==> config.mk <==
export PLATFORM = asap7
export DESIGN_NAME = s4ga_cfg_streamer
export DESIGN_NICKNAME = d
export VERILOG_FILES = /design/src/rtl/s4ga_pkg.sv /design/src/rtl/s4ga_cfg_mem.sv /design/src/rtl/s4ga_cfg_streamer.sv
export SDC_FILE = /design/constraint.sdc
export NUM_CORES = 1
export LEC_CHECK = 0
export ABC_AREA = 1
export BUFFER_PORTS_ARGS = -buffer_cell BUFx3_ASAP7_75t_R
export CAP_MARGIN = 20
export CELL_PAD_IN_SITES_DETAIL_PLACEMENT = 0
export CELL_PAD_IN_SITES_GLOBAL_PLACEMENT = 1
export CORE_MARGIN = 1.5
export CORE_UTILIZATION = 55
export CORNER = BC
export DETAILED_ROUTE_END_ITERATION = 6
export MAX_ROUTING_LAYER = M5
export PLACE_DENSITY_LB_ADDON = 0.1
export SLEW_MARGIN = 25
export SYNTH_ARGS = -nofsm -noshare
export SYNTH_HDL_FRONTEND = slang
export SYNTH_SLANG_ARGS = --single-unit
==> constraint.sdc <==
# times in ps, capacitances in fF
create_clock -name clk -period 550 [get_ports clk]
set_input_delay 110 -clock clk [delete_from_list [all_inputs] [get_ports clk]]
set_output_delay 110 -clock clk [all_outputs]
set_load 1 [all_outputs]
==> src/rtl/s4ga_pkg.sv <==
// rtl/s4ga_pkg.sv - shared s4ga geometry helpers and config-streamer FSM states
package s4ga_pkg;

  localparam int S4GA_N    = 16;
  localparam int S4GA_K    = 4;
  localparam int S4GA_SI_W = 4;

  // Each field is padded up to a whole number of segments.
  function automatic int idx_segs(input int n, input int si_w);
    return ($clog2(n) + si_w - 1) / si_w;
  endfunction

  function automatic int mask_segs(input int k, input int si_w);
    return ((1 << k) + si_w - 1) / si_w;
  endfunction

  function automatic int segs_per_lut(input int n, input int k, input int si_w);
    return k * idx_segs(n, si_w) + mask_segs(k, si_w);
  endfunction

  function automatic int total_segs(input int n, input int k, input int si_w);
    return n * segs_per_lut(n, k, si_w);
  endfunction

  function automatic int addr_width(input int total);
    return (total > 1) ? $clog2(total) : 1;
  endfunction

  localparam int S4GA_SPL   = segs_per_lut(S4GA_N, S4GA_K, S4GA_SI_W);
  localparam int S4GA_TOTAL = total_segs(S4GA_N, S4GA_K, S4GA_SI_W);
  localparam int S4GA_AW    = addr_width(S4GA_TOTAL);

  typedef enum logic [1:0] {
    ST_IDLE,
    ST_LOAD,
    ST_SYNC,
    ST_RUN
  } state_t;

endpackage

==> src/rtl/s4ga_cfg_mem.sv <==
// rtl/s4ga_cfg_mem.sv - config segment register file, one sync write port, one async read port
module s4ga_cfg_mem #(
  parameter int DEPTH = 128,
  parameter int W     = 4,
  parameter int AW    = 7
) (
  input  logic          clk,
  input  logic          we_i,
  input  logic [AW-1:0] waddr_i,
  input  logic [W-1:0]  wdata_i,
  input  logic [AW-1:0] raddr_i,
  output logic [W-1:0]  rdata_o
);

  // Contents are deliberately not reset; a fresh load always rewrites every entry.
  logic [W-1:0] mem_q [DEPTH];

  always_ff @(posedge clk) begin
    if (we_i) begin
      mem_q[waddr_i] <= wdata_i;
    end
  end

  assign rdata_o = mem_q[raddr_i];

endmodule

==> src/rtl/s4ga_cfg_streamer.sv <==
// rtl/s4ga_cfg_streamer.sv - loads one s4ga fabric config, then replays it to the core in consumption order
module s4ga_cfg_streamer
  import s4ga_pkg::*;
#(
  parameter int N    = 16,
  parameter int K    = 4,
  parameter int SI_W = 4
) (
  input  logic            clk,
  input  logic            rst,
  input  logic            load_start,
  input  logic            cfg_valid,
  output logic            cfg_ready,
  input  logic [SI_W-1:0] cfg_seg,
  input  logic            start,
  input  logic            stop,
  output logic [SI_W-1:0] si,
  output logic            core_rst,
  output logic            frame,
  output logic            loaded,
  output logic            busy
);

  localparam int TOTAL = total_segs(N, K, SI_W);
  localparam int AW    = addr_width(TOTAL);
  localparam logic [AW-1:0] LAST = AW'(TOTAL - 1);

  state_t          state_q;
  logic [AW-1:0]   wr_addr_q;
  logic [AW-1:0]   rd_addr_q;
  logic [AW-1:0]   rd_addr_d;
  logic [SI_W-1:0] rdata;
  logic            accept;
  logic            mem_we;

  logic            cfg_ready_q;
  logic [SI_W-1:0] si_q;
  logic            core_rst_q;
  logic            frame_q;
  logic            loaded_q;
  logic            busy_q;

  // The read port looks one address ahead so si_q can be registered straight from memory.
  always_comb begin
    rd_addr_d = '0;
    if (state_q == ST_RUN) begin
      rd_addr_d = (rd_addr_q == LAST) ? '0 : rd_addr_q + AW'(1);
    end
  end

  assign accept = (state_q == ST_LOAD) && cfg_valid && cfg_ready_q;
  assign mem_we = accept && !load_start && !rst;

  s4ga_cfg_mem #(
    .DEPTH (TOTAL),
    .W     (SI_W),
    .AW    (AW)
  ) u_mem (
    .clk     (clk),
    .we_i    (mem_we),
    .waddr_i (wr_addr_q),
    .wdata_i (cfg_seg),
    .raddr_i (rd_addr_d),
    .rdata_o (rdata)
  );

  always_ff @(posedge clk) begin
    if (rst) begin
      state_q     <= ST_IDLE;
      wr_addr_q   <= '0;
      rd_addr_q   <= '0;
      cfg_ready_q <= 1'b0;
      si_q        <= '0;
      core_rst_q  <= 1'b1;
      frame_q     <= 1'b0;
      loaded_q    <= 1'b0;
      busy_q      <= 1'b0;
    end else if (load_start) begin
      state_q     <= ST_LOAD;
      wr_addr_q   <= '0;
      cfg_ready_q <= 1'b1;
      si_q        <= '0;
      core_rst_q  <= 1'b1;
      frame_q     <= 1'b0;
      loaded_q    <= 1'b0;
      busy_q      <= 1'b1;
    end else begin
      case (state_q)
        ST_LOAD: begin
          if (accept) begin
            if (wr_addr_q == LAST) begin
              state_q     <= ST_IDLE;
              cfg_ready_q <= 1'b0;
              loaded_q    <= 1'b1;
              busy_q      <= 1'b0;
            end else begin
              wr_addr_q <= wr_addr_q + AW'(1);
            end
          end
        end
        ST_IDLE: begin
          if (start && loaded_q) begin
            state_q <= ST_SYNC;
            busy_q  <= 1'b1;
          end
        end
        ST_SYNC: begin
          state_q    <= ST_RUN;
          rd_addr_q  <= '0;
          si_q       <= rdata;
          frame_q    <= 1'b1;
          core_rst_q <= 1'b0;
        end
        ST_RUN: begin
          if (stop) begin
            state_q    <= ST_IDLE;
            si_q       <= '0;
            frame_q    <= 1'b0;
            core_rst_q <= 1'b1;
            busy_q     <= 1'b0;
          end else begin
            rd_addr_q <= rd_addr_d;
            si_q      <= rdata;
            frame_q   <= (rd_addr_d == '0);
          end
        end
        default: begin
          state_q <= ST_IDLE;
        end
      endcase
    end
  end

  assign cfg_ready = cfg_ready_q;
  assign si        = si_q;
  assign core_rst  = core_rst_q;
  assign frame     = frame_q;
  assign loaded    = loaded_q;
  assign busy      = busy_q;

endmodule

==> asap7_excerpts/config.mk <==
# Excerpt of asap7/config.mk
# A value set with ?= is a default, which the design's own settings replace.
export DONT_USE_CELLS          = *x1p*_ASAP7* *xp*_ASAP7*
export DONT_USE_CELLS          += SDF* ICG*
export IO_PLACER_H             ?= M4
export IO_PLACER_V             ?= M5
export MIN_ROUTING_LAYER       ?= M2
export MIN_CLK_ROUTING_LAYER   ?= M4
export MAX_ROUTING_LAYER       ?= M7
==> asap7_excerpts/tech.lef <==
# Excerpt of asap7/lef/asap7_tech_1x_201209.lef
LAYER M1
  TYPE ROUTING ;
  DIRECTION VERTICAL ;
  PITCH 0.036 ;
  WIDTH 0.018 ;
END M1
LAYER M2
  TYPE ROUTING ;
  DIRECTION HORIZONTAL ;
  WIDTH 0.018 ;
  PITCH 0.045 0.036 ;
END M2
LAYER M3
  TYPE ROUTING ;
  DIRECTION VERTICAL ;
  PITCH 0.036 ;
  WIDTH 0.018 ;
END M3
LAYER M4
  TYPE ROUTING ;
  DIRECTION HORIZONTAL ;
  PITCH 0.048 ;
  WIDTH 0.024 ;
END M4
LAYER M5
  TYPE ROUTING ;
  DIRECTION VERTICAL ;
  PITCH 0.048 ;
  WIDTH 0.024 ;
END M5
LAYER M6
  TYPE ROUTING ;
  DIRECTION HORIZONTAL ;
  PITCH 0.064 ;
  WIDTH 0.032 ;
END M6
LAYER M7
  TYPE ROUTING ;
  DIRECTION VERTICAL ;
  PITCH 0.064 ;
  WIDTH 0.032 ;
  TYPE ROUTING ;
  DIRECTION VERTICAL ;
END M7
# Excerpt of asap7/lef/asap7sc7p5t_28_R_1x_220121a.lef
SITE asap7sc7p5t
  CLASS CORE ;
  SIZE 0.054 BY 0.270 ;
END asap7sc7p5t
==> asap7_excerpts/setRC.tcl <==
# Excerpt of asap7/setRC.tcl
# Resistance in kohm and capacitance in fF, per um of wire. Final timing uses extracted values instead.
set_layer_rc -layer M2 -resistance 4.62311E-02 -capacitance 1.84542E-01
set_layer_rc -layer M3 -resistance 3.63251E-02 -capacitance 1.53955E-01
set_layer_rc -layer M4 -resistance 2.03083E-02 -capacitance 1.89434E-01
set_layer_rc -layer M5 -resistance 1.93005E-02 -capacitance 1.71593E-01
set_layer_rc -layer M6 -resistance 1.18619E-02 -capacitance 1.76146E-01
set_layer_rc -layer M7 -resistance 1.25311E-02 -capacitance 1.47030E-01
set_wire_rc -signal -resistance 3.23151E-02 -capacitance 1.73323E-01
set_wire_rc -clock -resistance 5.13971E-02 -capacitance 1.44549E-01
==> asap7_excerpts/cells.lib <==
/* Parts of the Liberty data used for synthesis and timing (excerpt, values as in the source).
   Cells: for some kinds of gate, the type with the most total area after synthesis (run 1). Some
   cells of the worst setup path after synthesis (run 1) are included. Some of that path's arcs have
   their delay table, in full. Further tables are examples, with their first few index points only.
   All files have the units and conditions of the first. Everything else is left out. */
/* asap7/lib/NLDM/asap7sc7p5t_AO_RVT_FF_nldm_211120.lib.gz */
library (asap7sc7p5t_AO_RVT_FF_nldm_211120) {
  delay_model : table_lookup;
  capacitive_load_unit (1,ff);
  leakage_power_unit : "1pW";
  time_unit : "1ps";
  voltage_unit : "1V";
  nom_temperature : 0;
  nom_voltage : 0.77;
  operating_conditions (PVT_0P77V_0C) {
    process : 1;
    temperature : 0;
    voltage : 0.77;
  }
  cell (AO21x1_ASAP7_75t_R) {
    area : 0.08748;
    leakage_power () {
      value : 82.0151;
    }
    pin (Y) {
      direction : output;
      function : "(A1 * A2) + (B)";
    }
    pin (A1) {
      direction : input;
      capacitance : 0.620008;
    }
    pin (A2) {
      direction : input;
      capacitance : 0.634173;
    }
    pin (B) {
      direction : input;
      capacitance : 0.634463;
    }
  }
}
/* asap7/lib/NLDM/asap7sc7p5t_INVBUF_RVT_FF_nldm_220122.lib.gz */
library (asap7sc7p5t_INVBUF_RVT_FF_nldm_211120) {
  lu_table_template (delay_template_7x7_x1) {
    variable_1 : input_net_transition;
    variable_2 : total_output_net_capacitance;
  }
  cell (BUFx3_ASAP7_75t_R) {
    area : 0.08748;
    pin (Y) {
      direction : output;
      function : "A";
      timing () {
        related_pin : "A";
        timing_sense : positive_unate;
        timing_type : combinational;
        cell_rise (delay_template_7x7_x1) {
          index_1 ("5, 10, 20, 40, 80, 160, 320");
          index_2 ("1.44, 2.88, 5.76, 11.52, 23.04, 46.08, 92.16");
          values ( \
            "11.5991, 13.2707, 16.1685, 21.4832, 31.7658, 52.1587, 92.8633", \
            "13.1278, 14.7776, 17.6644, 22.9715, 33.2555, 53.6453, 94.3518", \
            "15.8255, 17.495, 20.3944, 25.6585, 35.9459, 56.3511, 97.0527", \
            "19.397, 21.1285, 24.0605, 29.4169, 39.6587, 60.0748, 100.767", \
            "24.01, 25.8579, 28.8689, 34.2457, 44.549, 64.9698, 105.804", \
            "29.7434, 31.8028, 35.0564, 40.4207, 50.6544, 71.1613, 111.883", \
            "36.184, 38.5544, 42.1955, 48.0169, 58.3653, 78.6883, 119.356" \
          );
        }
      }
    }
    pin (A) {
      direction : input;
      capacitance : 0.693513;
    }
  }
}
/* asap7/lib/NLDM/asap7sc7p5t_SIMPLE_RVT_FF_nldm_211120.lib.gz */
library (asap7sc7p5t_SIMPLE_RVT_FF_nldm_250407) {
  lu_table_template (delay_template_7x7) {
    variable_1 : input_net_transition;
    variable_2 : total_output_net_capacitance;
  }
  cell (AND3x1_ASAP7_75t_R) {
    area : 0.08748;
    pin (Y) {
      direction : output;
      function : "(A * B * C)";
      timing () {
        related_pin : "A";
        timing_sense : positive_unate;
        timing_type : combinational;
        cell_rise (delay_template_7x7) {
          index_1 ("5, 10, 20, 40, 80, 160, 320");
          index_2 ("0.72, 1.44, 2.88, 5.76, 11.52, 23.04, 46.08");
          values ( \
            "16.0344, 18.6404, 23.0903, 31.0843, 46.3355, 76.5464, 136.823", \
            "17.3127, 19.9042, 24.3472, 32.3537, 47.6155, 77.8285, 138.107", \
            "19.8466, 22.4517, 26.9087, 34.9106, 50.1874, 80.3965, 140.697", \
            "23.2598, 25.891, 30.4629, 38.6268, 53.9673, 84.1819, 144.492", \
            "28.0943, 30.7526, 35.2763, 43.4149, 58.9087, 89.3045, 149.595", \
            "34.8629, 37.6854, 42.2992, 50.426, 65.7889, 96.2693, 156.899", \
            "44.3464, 47.5245, 52.4611, 60.7998, 76.2058, 106.644, 167.15" \
          );
        }
      }
    }
    pin (A) {
      direction : input;
      capacitance : 0.653322;
    }
    pin (B) {
      direction : input;
      capacitance : 0.612447;
    }
    pin (C) {
      direction : input;
      capacitance : 0.645417;
    }
  }
  cell (NOR2x1_ASAP7_75t_R) {
    area : 0.08748;
    cell_leakage_power : 45.8729;
    leakage_power () {
      value : 45.8729;
    }
    pin (Y) {
      direction : output;
      function : "(!A * !B)";
    }
    pin (A) {
      direction : input;
      capacitance : 1.08944;
    }
    pin (B) {
      direction : input;
      capacitance : 1.10419;
    }
  }
}
/* asap7/lib/NLDM/asap7sc7p5t_SEQ_RVT_FF_nldm_220123.lib */
library (asap7sc7p5t_SEQ_RVT_FF_nldm_220123) {
  power_lut_template (passive_power_template_7x1) {
    variable_1 : input_transition_time;
  }
  cell (DFFHQNx1_ASAP7_75t_R) {
    area : 0.2916;
    leakage_power () {
      value : 150.698;
    }
    pin (QN) {
      direction : output;
      function : "IQN";
    }
    pin (CLK) {
      direction : input;
      capacitance : 0.52201;
      internal_power () {
        when : "(!D * !QN)";
        fall_power (passive_power_template_7x1) {
          index_1 ("5, 10");
          values ( \
            "0.729938, 0.724046" \
          );
        }
      }
    }
    pin (D) {
      direction : input;
      capacitance : 0.62135;
    }
    ff (IQN,IQNN) {
      clocked_on : "CLK";
      next_state : "!D";
    }
  }
}
[Use of the excerpt's cells after synthesis (run 1)]
Instances and area
  DFFHQNx1: number 537, area of all instances 156.589 um2
  AO21x1: number 628, area of all instances 54.937 um2
  NOR2x1: number 475, area of all instances 41.553 um2
  AND3x1: number 185, area of all instances 16.184 um2
  BUFx3: number 44, area of all instances 3.849 um2
  types not in the excerpt (23): number 1355, area of all instances 125.432 um2
  all cells: number 3224, area of all instances 398.544 um2

[Worst setup path after synthesis (run 1), arc by arc]
No wires, ideal clock.
Launch
  kind: input to register
  input arrival: 110.0 ps
Arcs
  AND3x1: timing arc C to Y, transitions rise to rise, slew at the input 0.0 ps, load capacitance 2.48 fF, cell delay 22.3 ps
  AND2x2: timing arc A to Y, transitions rise to rise, slew at the input 19.2 ps, load capacitance 4.49 fF, cell delay 22.2 ps
  AND3x1: timing arc A to Y, transitions rise to rise, slew at the input 17.8 ps, load capacitance 5.14 fF, cell delay 32.6 ps
  AND3x1: timing arc A to Y, transitions rise to rise, slew at the input 34.5 ps, load capacitance 1.26 fF, cell delay 24.3 ps
  BUFx3: timing arc A to Y, transitions rise to rise, slew at the input 12.8 ps, load capacitance 9.86 fF, cell delay 22.2 ps
  AND2x4: timing arc A to Y, transitions rise to rise, slew at the input 22.7 ps, load capacitance 6.95 fF, cell delay 20.6 ps
  NOR2x1: timing arc B to Y, transitions rise to fall, slew at the input 14.7 ps, load capacitance 0.63 fF, cell delay 7.6 ps
  AO21x1: timing arc B to Y, transitions fall to fall, slew at the input 11.3 ps, load capacitance 0.62 fF, cell delay 16.1 ps
End of the path
  arrival: 277.9 ps
  required time: 542.2 ps
  path slack: 264.3 ps

==> results of run 1 <==
## state kept, by name, summed over array words and instances, names as in the netlist
| name | count |
|---|---|
| cfg_ready | 1 |
| u_mem.mem_q | 512 |
| core_rst | 1 |
| wr_addr_q | 7 |
| loaded | 1 |
| frame | 1 |
| busy | 1 |
| si | 4 |
| rd_addr_q | 7 |
| state_q | 2 |
## cell type report
class / instances / area, µm² / area share [%]
timing repair buffer: 60 / 6.53 / 1.61
multi-input combinational: 2173 / 211 / 52.0
sequential: 537 / 157 / 38.6
inverter: 266 / 11.8 / 2.91
clock buffer: 43 / 11.4 / 2.80
tap: 248 / 7.23 / 1.78
clock inverter: 10 / 1.15 / 0.284
## kinds of logic after synthesis
group / share of synthesized area (%)
AO/OA/AOI/OAI: 30.2
XOR/XNOR: 0.0805
buffers and inverters: 7.76
flip-flops: 39.3
AND/OR/NAND/NOR: 22.6
## cells in the mapped netlist
| library cell | n | area, µm² |
|---|---|---|
| AO21x1 | 628 | 54.9 |
| DFFHQNx1 | 537 | 157 |
| NOR2x1 | 475 | 41.6 |
| AOI21x1 | 282 | 32.9 |
| INVx1 | 259 | 11.3 |
| BUFx2 | 196 | 14.3 |
| AND3x1 | 185 | 16.2 |
| OAI21x1 | 185 | 21.6 |
| NAND2x1 | 158 | 13.8 |
| AND2x2 | 96 | 8.40 |
| OA21x2 | 77 | 7.86 |
| BUFx3 | 44 | 3.85 |
| NAND3x1 | 42 | 6.74 |
| AOI211x1 | 16 | 2.80 |
| AND2x4 | 15 | 2.19 |
| BUFx4f | 6 | 0.700 |
| INVx2 | 4 | 0.233 |
| INVx3 | 3 | 0.219 |
| OR4x1 | 3 | 0.306 |
| BUFx6f | 2 | 0.292 |
| NAND2x2 | 2 | 0.292 |
| NOR2x2 | 2 | 0.292 |
| OA211x2 | 2 | 0.233 |
| AOI221x1 | 1 | 0.204 |
| NAND3x2 | 1 | 0.292 |
| NOR3x1 | 1 | 0.160 |
| XNOR2x2 | 1 | 0.160 |
| XOR2x2 | 1 | 0.160 |
## routing by layer
| metal | vias to the layer above | track usage [%] | share of wire [%] |
|---|---|---|---|
| M4 | 115 | 2.46 | 9.3 |
| M5 | 0 | 1.45 | 1.6 |
| M3 | 1391 | 24.3 | 48 |
| M2 | 14933 | 30.0 | 41 |
| M6 | 0 | - | 0 |
| M1 | 10308 | - | - |
| M7 | - | - | 0 |
## per-stage QoR
step	util [%]	hold slack, ps
after floorplan	-	42.3
after global placement	54.6	44.1
after detailed placement	54.7	44.2
after CTS	56.5	36.4
after global routing	56.5	34.6
final	56.5	37.6
## power by group
part           internal (mW)  switching (mW)  total (mW)
clock network          0.592           0.547        1.14
registers               1.47         0.00446        1.47
logic                 0.0298          0.0691      0.0991
total                   2.09           0.621        2.71
## worst paths after layout
check                                    endpoint  cells after the start
worst max-delay path                        si[0]                     12
worst min register to register  u_mem.mem_q[4][0]                      2
worst min-delay path                   state_q[0]                      2
worst max register to register              si[0]                     12
==> results.yml, run 1 <==
run_status:
  status: "complete, no violations"
detailed_routing:
  wl_m2_mm: 3.73
  wl_m4_um: 854
  drtIter0Drc: 487
  wirelength_mm: 9.16
  vias: 26747
  ant_nets: 0
  drc: 0
  wl_per_cell_um: 2.74
  wl_m3_mm: 4.43
  vias_per_cell: 8.02
  drt_first_pass_iters: 4
synthesis:
  syn-cell-area_um2: 399
  ys_seq_area_share_pct: 39.3
  syn_area_per_cell_um2: 0.124
  ys_warn_count: 1
  ys_ff_latch: 537
  yosysUniqueCellTypes: 28
  netlist_instances: 3224
  syn_nets: 3234
floorplan:
  chipHeight_um: 29.9
  start_util_pct: 55.4
  std_cell_rows: 99
  ios: 19
  dieArea_um2: 895
  die_width_um: 29.9
  coreArea_um2: 719
global_route:
  grt_pass1_vias: 23663
  grtUsageTotal_pct: 15.6
  grt_pass1_wl_mm: 13.7
  overflow: 0
  grt_start_max_net_pins: 94
power:
  powerDensity_nw_per_um2: 6680
  vdd_drop_max_mv: 4.47
  power.total_mw: 2.71
  cellLeakagePower_nw: 277
timing:
  final-hold-violation-count: 0
  tightestPinTransition_ps: 261
  setup_violations: 0
  slew_headroom_pct: 18.4
  fin_ws_ps: 83.8
  slew_violations: 0
  min_period_ps: 466
  fin_crit_sh_pct: 84.8
  fin_setup_tns_ps: 0
  skew_ps: 11.1
  max_freq_mhz: 2150
  rsz0062_at_grt: "no"
clock_tree:
  clockRootBuffer: "BUFx8"
  cts_buffer_depth: 3
  post-cts-setup-buffers: 0
  post_cts_resized: 0
  cts_made_buffers: 29
  cts.sink_count: 537
  cts_hold_buf: 0
  htreeDepth: 1
  clk_latency_ps: 82
  cts_tree: "built"
  clk_pin_slew_ps: 16
critical_path:
  path_max_fanout: 93
  startpoint: "state_q[1]"
  crit_slowest_cell: "DFFHQNx1"
  ff2ff_setup_slack_ps: 84
  slowest_delay_ps: 75
  cp-start-kind: "register"
  endpoint_kind: "register"
  critical_path_buf_inv_count: 1
  reg2reg_from: "state_q[1]"
  cp.arrival_ps: 538
  crit_type: "reg2reg"
  crit_required_ps: 622
  worstPathCellList: "NOR2x2 > NAND2x2 > BUFx6f > AND2x2 > OAI21x1 > AOI21x1 > OAI21x1 > AOI21x1 > OAI21x1 > NAND3x1 > NAND2x1 > AOI21x1"
  crit_family: "simple AND/OR/NAND/NOR gates"
layout:
  nets: 3077
  diodes: 0
  area_delta_synth_final_pct: 1.85
  drive_gt1_share_pct: 10.4
  finish.instance_area_um2: 406
  layout_common_cells: "AO21x1 (628), DFFHQNx1 (536), NOR2x1 (475)"
  layout_commonest_cell: "AO21x1"
  nFillCells: 3755
  final_cells: 3337
job:
  drv_cap: 0
placement:
  dp_slack_ps: 120
  place_hpwl_mm: 5.76
  post-place-cells: 3284
  place_area_um2: 393
  routabilityCongestion: 0.660
  io_buffers: 18
hold_path:
  min_path_type: "in2reg"
  min_from: "rst"
Note: power is estimated with default switching activity, not from simulation.
==> run 2: changes to the inputs <==
CORE_UTILIZATION = 46   (was 55)
clock period = 400 ps   (was 550 ps; I/O delays follow)
==> run 2 against run 1 <==
Clock power grew 46%. Via count grew 0.77%. Non-clock buffer count grew 36. Global-route usage shrank 1.2 points. Sequential cell count is the same. Maximum frequency grew 27%. Highest routed layer unchanged. Register-to-register slack lost 52 ps.
==> results.yml, run 2 (same netlist as run 1, synthesis figures left out) <==
run_status:
  status: "complete, no violations"
critical_path:
  cp.arrival_ps: 431
  crit_slowest_cell: "DFFHQNx1"
  path_common_cell: "AOI21x1"
  worstPathCellList: "NOR2x2 > INVx3 > NOR2x2 > BUFx6f > AOI21x1 > OAI21x1 > AOI21x1 > OAI21x1 > AOI21x1 > NOR2x1 > AOI21x1 > NAND2x1 > AOI21x1"
  crit_required_ps: 463
  crit_type: "reg2reg"
  crit_end: "si[0]"
  r2r_cells: 13
  ff2ff_setup_slack_ps: 32
  startpoint: "state_q[0]"
  worstReg2RegEnd: "si[0]"
  reg2reg_from: "state_q[0]"
  slowest_delay_ps: 59
  endpoint_kind: "register"
  path_max_fanout: 32
  cp-start-kind: "register"
hold_path:
  min_path_type: "in2reg"
timing:
  hold_slack_ps: 18.3
  setup_violations: 0
  max_freq_mhz: 2720
  rsz0062_at_grt: "no"
  skew_ps: 15.2
  slew_headroom_pct: 39.0
  fin_crit_sh_pct: 91.9
  fin_setup_tns_ps: 0
  tightestPinTransition_ps: 195
  final-hold-violation-count: 0
  slew_violations: 0
  min_period_ps: 368
job:
  drv_cap: 0
floorplan:
  coreArea_um2: 857
  std_cell_rows: 108
  die_width_um: 32.4
  dieArea_um2: 1050
  start_util_pct: 46.5
  ios: 19
  chipHeight_um: 32.4
placement:
  post-place-cells: 3343
  io_buffers: 18
  routabilityCongestion: 0.630
  place_hpwl_mm: 6.35
power:
  vdd_drop_max_mv: 5.35
  cellLeakagePower_nw: 283
  powerDensity_nw_per_um2: 9340
detailed_routing:
  drtIter0Drc: 452
  wirelength_mm: 9.85
  wl_per_cell_um: 2.90
  drc: 0
  drt_first_pass_iters: 4
  ant_nets: 0
  vias_per_cell: 7.93
  vias: 26954
layout:
  top_regs: "u_mem.mem_q x512, rd_addr_q x7, wr_addr_q x7"
  area.sequential_um2: 157
  area_delta_synth_final_pct: 3.14
  layout_commonest_cell: "AO21x1"
  drive_gt1_share_pct: 11.4
  nets: 3114
  top_register: "u_mem.mem_q"
  layout_common_cells: "AO21x1 (628), DFFHQNx1 (536), NOR2x1 (475)"
  multiInputGateArea_um2: 211
  final_cells: 3398
  diodes: 0
  largest_register_ffs: 512
  nFillCells: 4368
clock_tree:
  cts_buffer_depth: 3
  post_cts_resized: 0
  cts_tree: "built"
  cts.sink_count: 537
  post-cts-setup-buffers: 0
  clk_pin_slew_ps: 14
  htreeDepth: 1
  cts_made_buffers: 30
  clk_latency_ps: 87
  clockRootBuffer: "BUFx8"
  cts_hold_buf: 0
global_route:
  grt_pass1_vias: 23680
  grt_start_max_net_pins: 56
  grtUsageTotal_pct: 14.4
  overflow: 0
  grt_pass1_wl_mm: 14.5
[run 2: cell count changes in the layout (fill, tap and decap cells not counted), sizes merged]
cell / previous run / this run
BUF: 103 / 146
INV: 275 / 271
CKINVDC: 1 / 0
[run 2: area by class of cell]
class	count	share of cell area, %
Clock buffer	50	3.15
Tap cell	271	1.92
Sequential cell	537	38.1
Multi-Input combinational cell	2173	51.4
Timing Repair Buffer	96	2.45
Clock inverter	5	0.106
Inverter	266	2.87
[run 2: through the flow]
stage / area [µm²] / utilization (%) / power (mW) / setup WS, ps
final: 411 / 48.0 / 3.84 / 32.3
after global routing: 411 / 48.0 / 3.92 / 22.6
after CTS: 411 / 48.0 / 3.86 / 36.7
after detailed placement: 398 / 46.4 / 2.24 / 41.9
after global placement: 398 / 46.4 / 2.24 / 41.7
after floorplan: 399 / - / 2.21 / 140
[run 2: worst min-delay path by stage]
| stage | from | endpoint | slack [ps] | depth (start not counted) |
|---|---|---|---|---|
| after floorplan | core_rst | core_rst | 42 | 3 |
| after global placement | u_mem.mem_q[62][0] | u_mem.mem_q[62][0] | 44 | 2 |
| after detailed placement | u_mem.mem_q[18][0] | u_mem.mem_q[18][0] | 44 | 2 |
| after CTS | rst | state_q[0] | 11 | 2 |
| after global routing | rst | state_q[0] | 14 | 2 |
| final | rst | state_q[0] | 18 | 2 |
[run 2: per-layer routing]
metal  global-route usage, %  routed length, µm  up-vias  part of all wire [%]
M1                         -                  -    10383                     -
M2                      28.4               4300    15274                    44
M3                      22.6               4760     1213                    48
M4                      1.44                670       84                   6.8
M5                      1.07                116        0                   1.2
M6                         -                  0        0                     0
M7                         -                  0        -                     0
[run 2: critical path, delay by kind of cell, from the launching register on]
kind,cells,cell delay [ps]
AOI/OAI and AO/OA,7,102
buffers and inverters,2,57
DFF,1,59
and+or+nand+nor,4,105
[run 2: power by group]
part	internal, mW	total (mW)	switching [mW]
Clock	0.920	1.67	0.751
Combinational	0.0428	0.141	0.0979
Sequential	2.02	2.03	0.00481
Total	2.99	3.84	0.854
==> run 3: changes to the inputs <==
CELL_PAD_IN_SITES_DETAIL_PLACEMENT = 1   (was 0)
GPL_ROUTABILITY_DRIVEN = 0   (was unset)
==> run 3 against run 2 <==
Core utilization up 0.13 points. Via count up 0.76%. Cell count about the same. Design area up 0.28%. Critical path type unchanged. Critical endpoint unchanged.
==> results.yml, run 3 (same netlist as run 1, synthesis figures left out) <==
job:
  drv_cap: 0
layout:
  final_cells: 3397
  top_register: "u_mem.mem_q"
  multiInputGateArea_um2: 211
  layout_common_cells: "AO21x1 (628), DFFHQNx1 (536), NOR2x1 (475)"
  largest_register_ffs: 512
  area_delta_synth_final_pct: 3.42
  drive_gt1_share_pct: 11.4
  layout_commonest_cell: "AO21x1"
  top_regs: "u_mem.mem_q x512, rd_addr_q x7, wr_addr_q x7"
  nets: 3114
  utilization_pct: 48.1
  diodes: 0
  finish.instance_area_um2: 412
  nFillCells: 5492
  area.sequential_um2: 157
clock_tree:
  clk_latency_ps: 81
  clockRootBuffer: "BUFx8"
  post-cts-setup-buffers: 0
  cts_made_buffers: 30
  clk_pin_slew_ps: 15
  cts_hold_buf: 0
  htreeDepth: 1
  cts.sink_count: 537
  post_cts_resized: 0
  cts_buffer_depth: 3
  cts_tree: "built"
placement:
  place_hpwl_mm: 6.69
  io_buffers: 18
  place_area_um2: 398
  dp_slack_ps: 31.7
  post-place-cells: 3343
detailed_routing:
  vias: 27160
  drc: 0
  wirelength_mm: 10.2
  drtIter0Drc: 529
  drt_first_pass_iters: 5
  vias_per_cell: 8.00
  wl_per_cell_um: 3.00
  ant_nets: 0
critical_path:
  cp-start-kind: "register"
  path_max_fanout: 16
  critical_path_buf_inv_count: 2
  cp.arrival_ps: 444
  slowest_delay_ps: 64
  endpoint_kind: "register"
  r2r_cells: 13
  crit_required_ps: 461
  crit_type: "reg2reg"
  worstPathCellList: "NOR2x1 > NAND2x1 > NOR2x1 > INVx1 > NAND3x2 > INVx2 > AOI21x1 > OAI21x1 > AOI21x1 > NOR2x1 > AOI21x1 > NAND2x1 > AOI21x1"
  path_common_cell: "AOI21x1"
  crit_cells: 13
  crit_family: "simple AND/OR/NAND/NOR gates"
  crit_slowest_cell: "INVx2"
timing:
  slew_violations: 0
  fin_crit_sh_pct: 95.8
  setup_violations: 0
  rsz0062_at_grt: "no"
  skew_ps: 10.9
  fin_ws_ps: 16.6
  slew_headroom_pct: 39.9
  max_freq_mhz: 2610
  min_period_ps: 383
  fin_setup_tns_ps: 0
  final-hold-violation-count: 0
  tightestPinTransition_ps: 192
  hold_slack_ps: 13.9
floorplan:
  chipHeight_um: 32.4
  coreArea_um2: 857
  dieArea_um2: 1050
  ios: 19
  die_width_um: 32.4
  std_cell_rows: 108
  start_util_pct: 46.5
power:
  vdd_drop_max_mv: 5.33
  powerDensity_nw_per_um2: 9570
  cellLeakagePower_nw: 285
  power.total_mw: 3.95
global_route:
  grtUsageTotal_pct: 15.0
  grt_start_max_net_pins: 56
  grt_pass1_wl_mm: 15.2
  grt_pass1_vias: 25472
  overflow: 0
hold_path:
  whs_path_depth: 2
  min_path_type: "in2reg"
run_status:
  status: "complete, no violations"
-- run 3: changes by cell type in the layout (fill, tap and decap cells not counted), sizes merged --
cell,previous run,this run
INV,271,268
BUF,146,148
-- run 3: metal layers --
layer / global-route usage (%) / part of all wire (%) / vias to the layer above / wire length [µm]
M1: - / - / 10382 / -
M2: 28.9 / 43 / 15686 / 4390
M3: 23.8 / 49 / 1000 / 4980
M4: 1.55 / 6.4 / 92 / 650
M5: 1.44 / 1.6 / 0 / 167
M6: - / 0 / 0 / 0
M7: - / 0 / - / 0
-- run 3: final timing paths --
kind                 startpoint                 end  slack, ps
min reg2reg  u_mem.mem_q[18][0]  u_mem.mem_q[18][0]         45
min                         rst          state_q[0]         14
max reg2reg        rd_addr_q[1]               si[0]         17
max                rd_addr_q[1]               si[0]         17
-- run 3: final cells by class --
| type | instances | share of cell area, % |
|---|---|---|
| flip-flops and latches | 537 | 38.0 |
| clock buffers | 52 | 3.49 |
| clock inverters | 2 | 0.0354 |
| repair buffers | 96 | 2.45 |
| well taps | 271 | 1.92 |
| inverters | 266 | 2.87 |
| multi-input cells | 2173 | 51.2 |
-- run 3: where the power goes --
part / leakage, nW / total (mW) / internal (mW) / switching (mW)
logic: 198 / 0.141 / 0.0429 / 0.0979
clock network: 14.4 / 1.78 / 1.03 / 0.751
registers: 72.7 / 2.03 / 2.02 / 0.00497
total: 285 / 3.95 / 3.09 / 0.854
